--- src/rtl/rr_channel_mux4.sv ---
// Four-channel round-robin merger onto one registered valid/ready stream.
// Each output beat carries its source index; packet mode locks the grant until last.
module rr_channel_mux4 #(
    parameter int DATA_W   = 8,
    parameter bit PKT_MODE = 1'b1
) (
    input  logic                clk,
    input  logic                rst,
    input  logic [3:0]          in_valid,
    input  logic [4*DATA_W-1:0] in_data,
    input  logic [3:0]          in_last,
    output logic [3:0]          in_ready,
    output logic                out_valid,
    output logic [DATA_W-1:0]   out_data,
    output logic                out_last,
    output logic [1:0]          out_sel,
    input  logic                out_ready,
    output logic                busy
);

    typedef enum logic {ARB, HOLD} state_t;

    state_t     state, state_nxt;
    logic [1:0] ptr;
    logic [1:0] hold_ch;
    logic [1:0] grant;
    logic [1:0] sel;
    logic       any_valid;
    logic       load_en;
    logic       xfer;
    logic       sel_last;

    // The output slot can take a new beat when empty or being drained this cycle.
    assign load_en  = !out_valid || out_ready;
    assign sel      = (state == HOLD) ? hold_ch : grant;
    assign sel_last = in_last[sel];
    assign xfer     = in_valid[sel] && in_ready[sel];
    assign busy     = (state == HOLD);

    // Rotating priority search: iterate from the farthest slot back to ptr so the
    // nearest valid channel in ptr, ptr+1, .. order is the last (winning) write.
    always_comb begin
        // NOTE: every combinational output gets a default first so no latch is inferred.
        grant     = ptr;
        any_valid = 1'b0;
        for (int k = 3; k >= 0; k--) begin
            if (in_valid[ptr + 2'(k)]) begin
                grant     = ptr + 2'(k);
                any_valid = 1'b1;
            end
        end
    end

    // State register
    always_ff @(posedge clk or posedge rst) begin
        if (rst) begin
            state <= ARB;
        end else begin
            // NOTE: sequential state uses non-blocking assignments so all registers
            // update together from pre-edge values.
            state <= state_nxt;
        end
    end

    // Next-state logic
    always_comb begin
        state_nxt = state;
        case (state)
            ARB:  if (xfer && PKT_MODE && !sel_last) state_nxt = HOLD;
            HOLD: if (xfer && sel_last)              state_nxt = ARB;
            default: state_nxt = ARB;
        endcase
    end

    // Output logic: in HOLD the locked channel is offered ready regardless of valid.
    always_comb begin
        in_ready = 4'b0000;
        if (!rst && load_en) begin
            case (state)
                ARB:  if (any_valid) in_ready[grant] = 1'b1;
                HOLD: in_ready[hold_ch] = 1'b1;
                default: in_ready = 4'b0000;
            endcase
        end
    end

    // Output slot, pointer and locked channel
    always_ff @(posedge clk or posedge rst) begin
        if (rst) begin
            out_valid <= 1'b0;
            out_data  <= '0;
            out_last  <= 1'b0;
            out_sel   <= 2'd0;
            ptr       <= 2'd0;
            hold_ch   <= 2'd0;
        end else if (xfer) begin
            out_valid <= 1'b1;
            out_data  <= in_data[sel*DATA_W +: DATA_W];
            out_last  <= sel_last;
            out_sel   <= sel;
            if (state_nxt == ARB) ptr     <= sel + 2'd1;
            else                  hold_ch <= sel;
        end else if (out_ready) begin
            out_valid <= 1'b0;
        end
    end

endmodule

--- config.mk ---
export PLATFORM = ihp-sg13g2
export DESIGN_NAME = rr_channel_mux4
export DESIGN_NICKNAME = d
export VERILOG_FILES = /design/src/rtl/rr_channel_mux4.sv
export SDC_FILE = /design/constraint.sdc
export NUM_CORES = 1
export LEC_CHECK = 0
export BUFFER_PORTS_ARGS = -buffer_cell sg13g2_buf_2
export CORE_MARGIN = 24
export CORE_UTILIZATION = 45
export CTS_CLUSTER_SIZE = 4
export DETAILED_ROUTE_END_ITERATION = 6
export GPL_TIMING_DRIVEN = 0
export PLACE_DENSITY = 0.74
export SETUP_SLACK_MARGIN = 0.5
export SLEW_MARGIN = 5
export SYNTH_ARGS = -nofsm -noshare
export SYNTH_HDL_FRONTEND = slang
export SYNTH_SLANG_ARGS = --single-unit
--- constraint.sdc ---
create_clock -name clk -period 2.31 [get_ports clk]
set_input_delay 0.3465 -clock clk [delete_from_list [all_inputs] [get_ports clk]]
set_output_delay 0.3465 -clock clk [all_outputs]
set_load 0.03 [all_outputs]
==> results.ini, run 1 <==
[outcome]
status = finished, final reports clean

[worst_setup_path]
cpPeakStageDelay_ns = 0.19
crit_type = reg2reg
cp.required_ns = 2.38
cp-startpoint = busy
cp_top_family = buffers and inverters
start_kind = register
path_common_cell = buf_2
critPathCaptureType = register
cp.arrival_ns = 1.81
r2r_start = busy
path_cells = buf_2 -> buf_1 -> nand2_2 -> mux2_1 -> o21ai_1 -> and3_1 -> a221oi_1 -> buf_2 -> buf_4 -> buf_2 -> mux2_1
crit_fanout = 8
cp_slowest_cell = dfrbpq_1
cp_num_buf_inv = 5

[floorplanning]
die_y_um = 117.9
die_w_um = 117.9
die_area_sq_um = 13910
coreArea_sq_um = 4473
taps = 0
ios = 60
row_count = 17
start_util_pct = 49.21

[power]
finalPower_mw = 1.897
swShare_pct = 33.29
ir_drop_v = 0.005651
power_leakage_nw = 116.5
power_switching_uw = 631.5
clkPwrFrac_pct = 8.2
intPower_mw = 1.266
seqPwrFrac_pct = 34.9
p_comb_share_pct = 56.9
pwr_density_cell_nw_per_um2 = 643.4

[timing]
slew_headroom_pct = 90.91
max_freq_ghz = 0.5744
finalSetupViolations = 0
tns_ns = 0
finalHoldViolCount = 0
finalCritPeriodShare_pct = 75.37
grt_setup_unrepaired = no
drv_fanout = 0
min_period_ns = 1.741
drv_slew = 0
fin_skew_ns = 0.006407
tightest_slew_ns = 0.2280

[global_route]
grt_overflow = 0
antenna_found_initial = 0
grt_pass1_vias = 1253
grt_first_pass_wirelength_um = 8690
grt_usage_pct = 5.788
grt_max_degree = 9

[yosys]
syn_nets = 162
yosys_warnings = 1
synth_flop_cell = dfrbpq_1
ys_seq_area_share_pct = 37.84
synth_top_area_share_pct = 37.84
synth_area_leaders = dfrbpq_1, mux4_1, mux2_1
synth_cell_types = 27
netlist_area_sq_um = 2201
yosys.area.top_type = dfrbpq_1
ys_ff_latch = 17
syn_avg_cell_area_sq_um = 18.49
postSynthCellCount = 119

[placed_design]
dpl-instance-area_sq_um = 2787
dp.final_hpwl_um = 4715
gp_congestion = 0.5652
portBuffers = 59

[flow_run]
cap_violations = 0

[final_layout]
final_util_pct = 65.92
synthToLayoutAreaGrowth_pct = 33.97
final_cell_area_sq_um = 2948
layout.nets = 242
drive_gt1_share_pct = 40.50
num_antenna_cells = 0

[clocking]
cts_buffers = 5
ctsHtreeMaxLevel = 2
clk_latency_ns = 0.19
numClockSinks = 17
cts_tree = done
clk_path_buf_depth = 2
clockRootBuffer = buf_4
cts.clk_slew.worst_paths_ns = 0.04
cts_hold_buffers = 0

[detailed_routing]
dr.pass1.iters = 4
wl_per_cell_um = 28.74
vias = 1173
vias_per_cell = 5.865
wl_um = 5748
drt.antenna.violating_nets = 0
drt_iter0_drc = 82
drcViolationCount = 0

[hold_path]
min-delay-start = out_last
holdCritPathClass = reg2reg

## repair_timing
action	4_1_cts	5_1_grt
setup buffers	1	6
gates resized for setup	3	4
endpoints found under the setup margin	12	16
pin swaps	1	1
## placed cells by master, fill, tap and decap left out, types with 4 or more instances in the layout
cell type and n:
nor2_1 8, inv_1 11, a21oi_1 6, nor2b_1 5, o21ai_1 8, buf_4 7, buf_2 67, mux2_1 14
dfrbpq_1 17, and2_1 4, nand2_1 5, mux4_1 9, buf_1 8
## metrics by stage
| stage | setup WS, ns | std cells | hold slack [ns] |
|---|---|---|---|
| 6_report | 0.5689 | 200 | 0.3013 |
| 5_1_grt | 0.4855 | 200 | 0.3214 |
| 4_1_cts | 0.5135 | 194 | 0.3054 |
| 3_5_place_dp | 0.1744 | 185 | 0.2939 |
| 3_3_place_gp | 0.4342 | 178 | 0.2911 |
| 2_1_floorplan | 0.6646 | 119 | 0.3254 |
## final cells by class
class	count	area, sq um
plain buffers	7	112.5
repair buffers	73	653.2
clock buffers	5	72.58
fillers	227	1524
multi-input cells	86	1210
inverters	9	50.80
clock inverters	3	16.33
flip-flops and latches	17	832.8
## Yosys cell counts, types with 2 or more instances
| cell | number |
|---|---|
| a21o_1 | 3 |
| a21oi_1 | 6 |
| a221oi_1 | 3 |
| a22oi_1 | 2 |
| and2_1 | 4 |
| buf_2 | 3 |
| buf_8 | 3 |
| dfrbpq_1 | 17 |
| inv_1 | 9 |
| mux2_1 | 14 |
| mux4_1 | 9 |
| nand2_1 | 6 |
| nand2b_1 | 2 |
| nand3_1 | 3 |
| nand3b_1 | 2 |
| nand4_1 | 2 |
| nor2_1 | 8 |
| nor2b_1 | 5 |
| nor3_1 | 2 |
| o21ai_1 | 8 |
| or2_1 | 2 |
## power groups by stage
stage                     Clock (mW)  Sequential [mW]  Combinational [mW]
after floorplan                    0            0.756               0.678
after global placement             0            0.660               0.987
after detailed placement           0            0.663                1.04
after CTS                      0.159            0.662                1.05
after global routing           0.172            0.675                1.16
final                          0.156            0.662                1.08
## path summary, 6_finish.rpt
path,endpoint,slack (ns),cells past startpoint
setup reg to reg,out_data[7],0.57,11
min in group asynchronous,out_valid,0.40,2
hold / removal,out_last,0.30,2
setup / recovery,out_data[7],0.57,11
max in group asynchronous,out_data[6],1.61,3
hold reg to reg,out_last,0.30,2
## sequential cells by signal (all words and copies together) (netlist names)
register	cells
out_data	8
out_valid	1
out_sel	2
out_last	1
ptr	2
hold_ch	2
busy	1
## tightest hold or removal path: stages (launching register included)
cell and delay (ns):
dfrbpq_1 0.18, inv_1 0.04, o21ai_1 0.05
## routing by layer
layer | global-route usage [%] | routed length (um) | vias to the layer above
Metal1 | - | - | 611
Metal2 | 14.87 | 3129 | 543
Metal3 | 8.969 | 2519 | 19
Metal4 | 0 | 99 | 0
Metal5 | 0 | 0 | -
## logic make-up after synthesis
kind of cell,count (synthesis),share of synthesized area [%]
DFF,17,37.84
and+or+nand+nor,40,16.57
xor gates and xnor gates,1,0.6595
buffers and inverters,16,7.337
muxes,23,27.12
AOI/OAI and AO/OA,22,10.47
Note: power is estimated with default switching activity, not from simulation.
==> inputs of run 2 (changes only) <==
- CORE_UTILIZATION: 45 -> 44
- PLACE_DENSITY: 0.74 -> 0.76
- clock period: 2.31 -> 1.5 ns (I/O delays scaled with it)
==> run 2 against run 1 <==
  * The flow now finishes with violations (negative setup slack)
  * Clock-buffer cell count did not move
  * Total power up 93%
  * Cell count is 10% higher
  * Sequential power up 57%
  * Register-to-register slack got worse by 0.76 ns
  * Hold slack worse by 0.029 ns
  * Non-clock buffer count grew 20
  * Maximum frequency is 2.9% higher
  * Setup slack worse by 0.76 ns
  * Critical path depth up 1
  * Largest cell class is now non-clock buffers
  * Largest power group unchanged
==> results.ini, run 2 (synthesized netlist as in run 1, its figures left out) <==
[outcome]
status = finished, violations left
violations = negative setup slack

[timing]
tightest_slew_ns = 0.2318
drv_fanout = 0
max_freq_ghz = 0.5908
finalSetupViolations = 20
hold_slack_ns = 0.2721
finalHoldViolCount = 0
fin_skew_ns = 0.004393
drv_slew = 0
slew_headroom_pct = 90.76
finalCritPeriodShare_pct = 112.8
min_period_ns = 1.693
fin_ws_ns = -0.1927
grt_setup_unrepaired = yes

[clocking]
cts_buffers = 5
cts_tree = done
clockRootBuffer = buf_4
ctsHtreeMaxLevel = 2
clk_latency_ns = 0.19
clk_path_buf_depth = 2
numClockSinks = 17
cts_hold_buffers = 0
cts.clk_slew.worst_paths_ns = 0.04

[power]
finalPower_mw = 3.657
power_switching_mw = 1.199
p_comb_share_pct = 65.0
intPower_mw = 2.457
power_leakage_nw = 120.0
clkPwrFrac_pct = 6.6
ir_drop_v = 0.01697
swShare_pct = 32.80
pwr_density_cell_nw_per_um2 = 1040
seqPwrFrac_pct = 28.4

[global_route]
grt_first_pass_wirelength_um = 10140
grt_pass1_vias = 1408
grt_usage_pct = 6.745
grt_max_degree = 9
grt_overflow = 0
antenna_found_initial = 0

[final_layout]
layout.nets = 262
fillerInstances = 191
synthToLayoutAreaGrowth_pct = 59.77
largest_reg_flops = 8
drive_gt1_share_pct = 49.09
layout_commonest_cell = buf_2
regMostFlops = out_data
final_cell_area_sq_um = 3516
final_cell_mix = buf_2, buf_1, buf_8, mux2_1, dfrbpq_1
regArea_sq_um = 838.3
final_util_pct = 73.24
num_antenna_cells = 0
multi_input_area_sq_um = 1268

[worst_setup_path]
cpPeakStageDelay_ns = 0.22
critPathCaptureType = register
r2r_start = ptr[1]
cp-startpoint = ptr[1]
crit_fanout = 6
cp_top_family = buffers and inverters
cp_slowest_cell = a221oi_1
cp_num_buf_inv = 6
crit_type = reg2reg
cp.arrival_ns = 1.76
cp.required_ns = 1.57
start_kind = register
path_cells = buf_8 -> buf_16 -> buf_1 -> o21ai_1 -> and2_2 -> o21ai_1 -> buf_2 -> a221oi_1 -> buf_4 -> buf_8 -> nand2_2 -> mux2_1

[floorplanning]
ios = 60
taps = 0
die_y_um = 118.7
row_count = 18
die_w_um = 118.7
coreArea_sq_um = 4801
start_util_pct = 45.84
die_area_sq_um = 14100

[detailed_routing]
drt.antenna.violating_nets = 0
drt_iter0_drc = 114
vias_per_cell = 6.232
wl_per_cell_um = 33.25
dr.pass1.iters = 4
wl_um = 7314
drcViolationCount = 0
vias = 1371

[placed_design]
dp.final_hpwl_um = 4884
place_ws_ns = -0.5359
dpl-instance-area_sq_um = 2841
gp_congestion = 0.5442
portBuffers = 59

[hold_path]
holdCritPathClass = in2reg
min-delay-start = out_ready

[flow_run]
cap_violations = 0

-- run 2: power by group through the flow --
stage	clock network, mW	logic (mW)	registers (mW)
2_1_floorplan	0	1.10	1.17
3_3_place_gp	0	1.57	1.02
3_5_place_dp	0	1.67	1.03
4_1_cts	0.241	2.18	1.03
5_1_grt	0.262	2.51	1.06
6_report	0.240	2.38	1.04
-- run 2: cell type report --
| cell class | instances | area share [%] |
|---|---|---|
| Sequential cell | 17 | 23.84 |
| Clock inverter | 3 | 0.4644 |
| Multi-Input combinational cell | 86 | 36.07 |
| Buffer | 7 | 5.057 |
| Clock buffer | 5 | 2.064 |
| Inverter | 9 | 1.445 |
| Timing Repair Buffer | 93 | 31.06 |
-- run 2: path summary, 6_finish.rpt --
| kind | end | slack, ns | depth (start not counted) |
|---|---|---|---|
| worst min register to register | out_last | 0.30 | 2 |
| worst min-delay path | out_valid | 0.27 | 3 |
| worst max register to register | ptr[0] | -0.19 | 12 |
| min in group asynchronous | ptr[0] | 0.30 | 2 |
| max in group asynchronous | hold_ch[0] | 0.64 | 4 |
| worst max-delay path | ptr[0] | -0.19 | 12 |
-- run 2: worst min-delay path, delay by kind of cell --
| family | cells | cell delay [ns] |
|---|---|---|
| simple gates | 2 | 0.14 |
| buf+inv | 1 | 0.05 |
-- run 2: through the flow --
step                instances  setup TNS, ns
floorplan                 119       -0.01502
global placement          178         -1.765
detailed placement        185         -6.006
CTS                       209       -0.06983
global route              220         -4.262
finish                    220         -2.385
-- run 2: repair_timing --
action	in CTS	in global routing
gates resized for setup	44	8
pin swaps	8	6
endpoints found under the setup margin	21	21
setup buffers	16	11
-- run 2: routing by layer --
| metal | vias up | track usage [%] | wire (um) |
|---|---|---|---|
| Metal5 | - | 0 | 0 |
| Metal4 | 0 | 0.3351 | 590 |
| Metal3 | 77 | 9.010 | 2833 |
| Metal2 | 640 | 18.90 | 3890 |
| Metal1 | 654 | - | - |
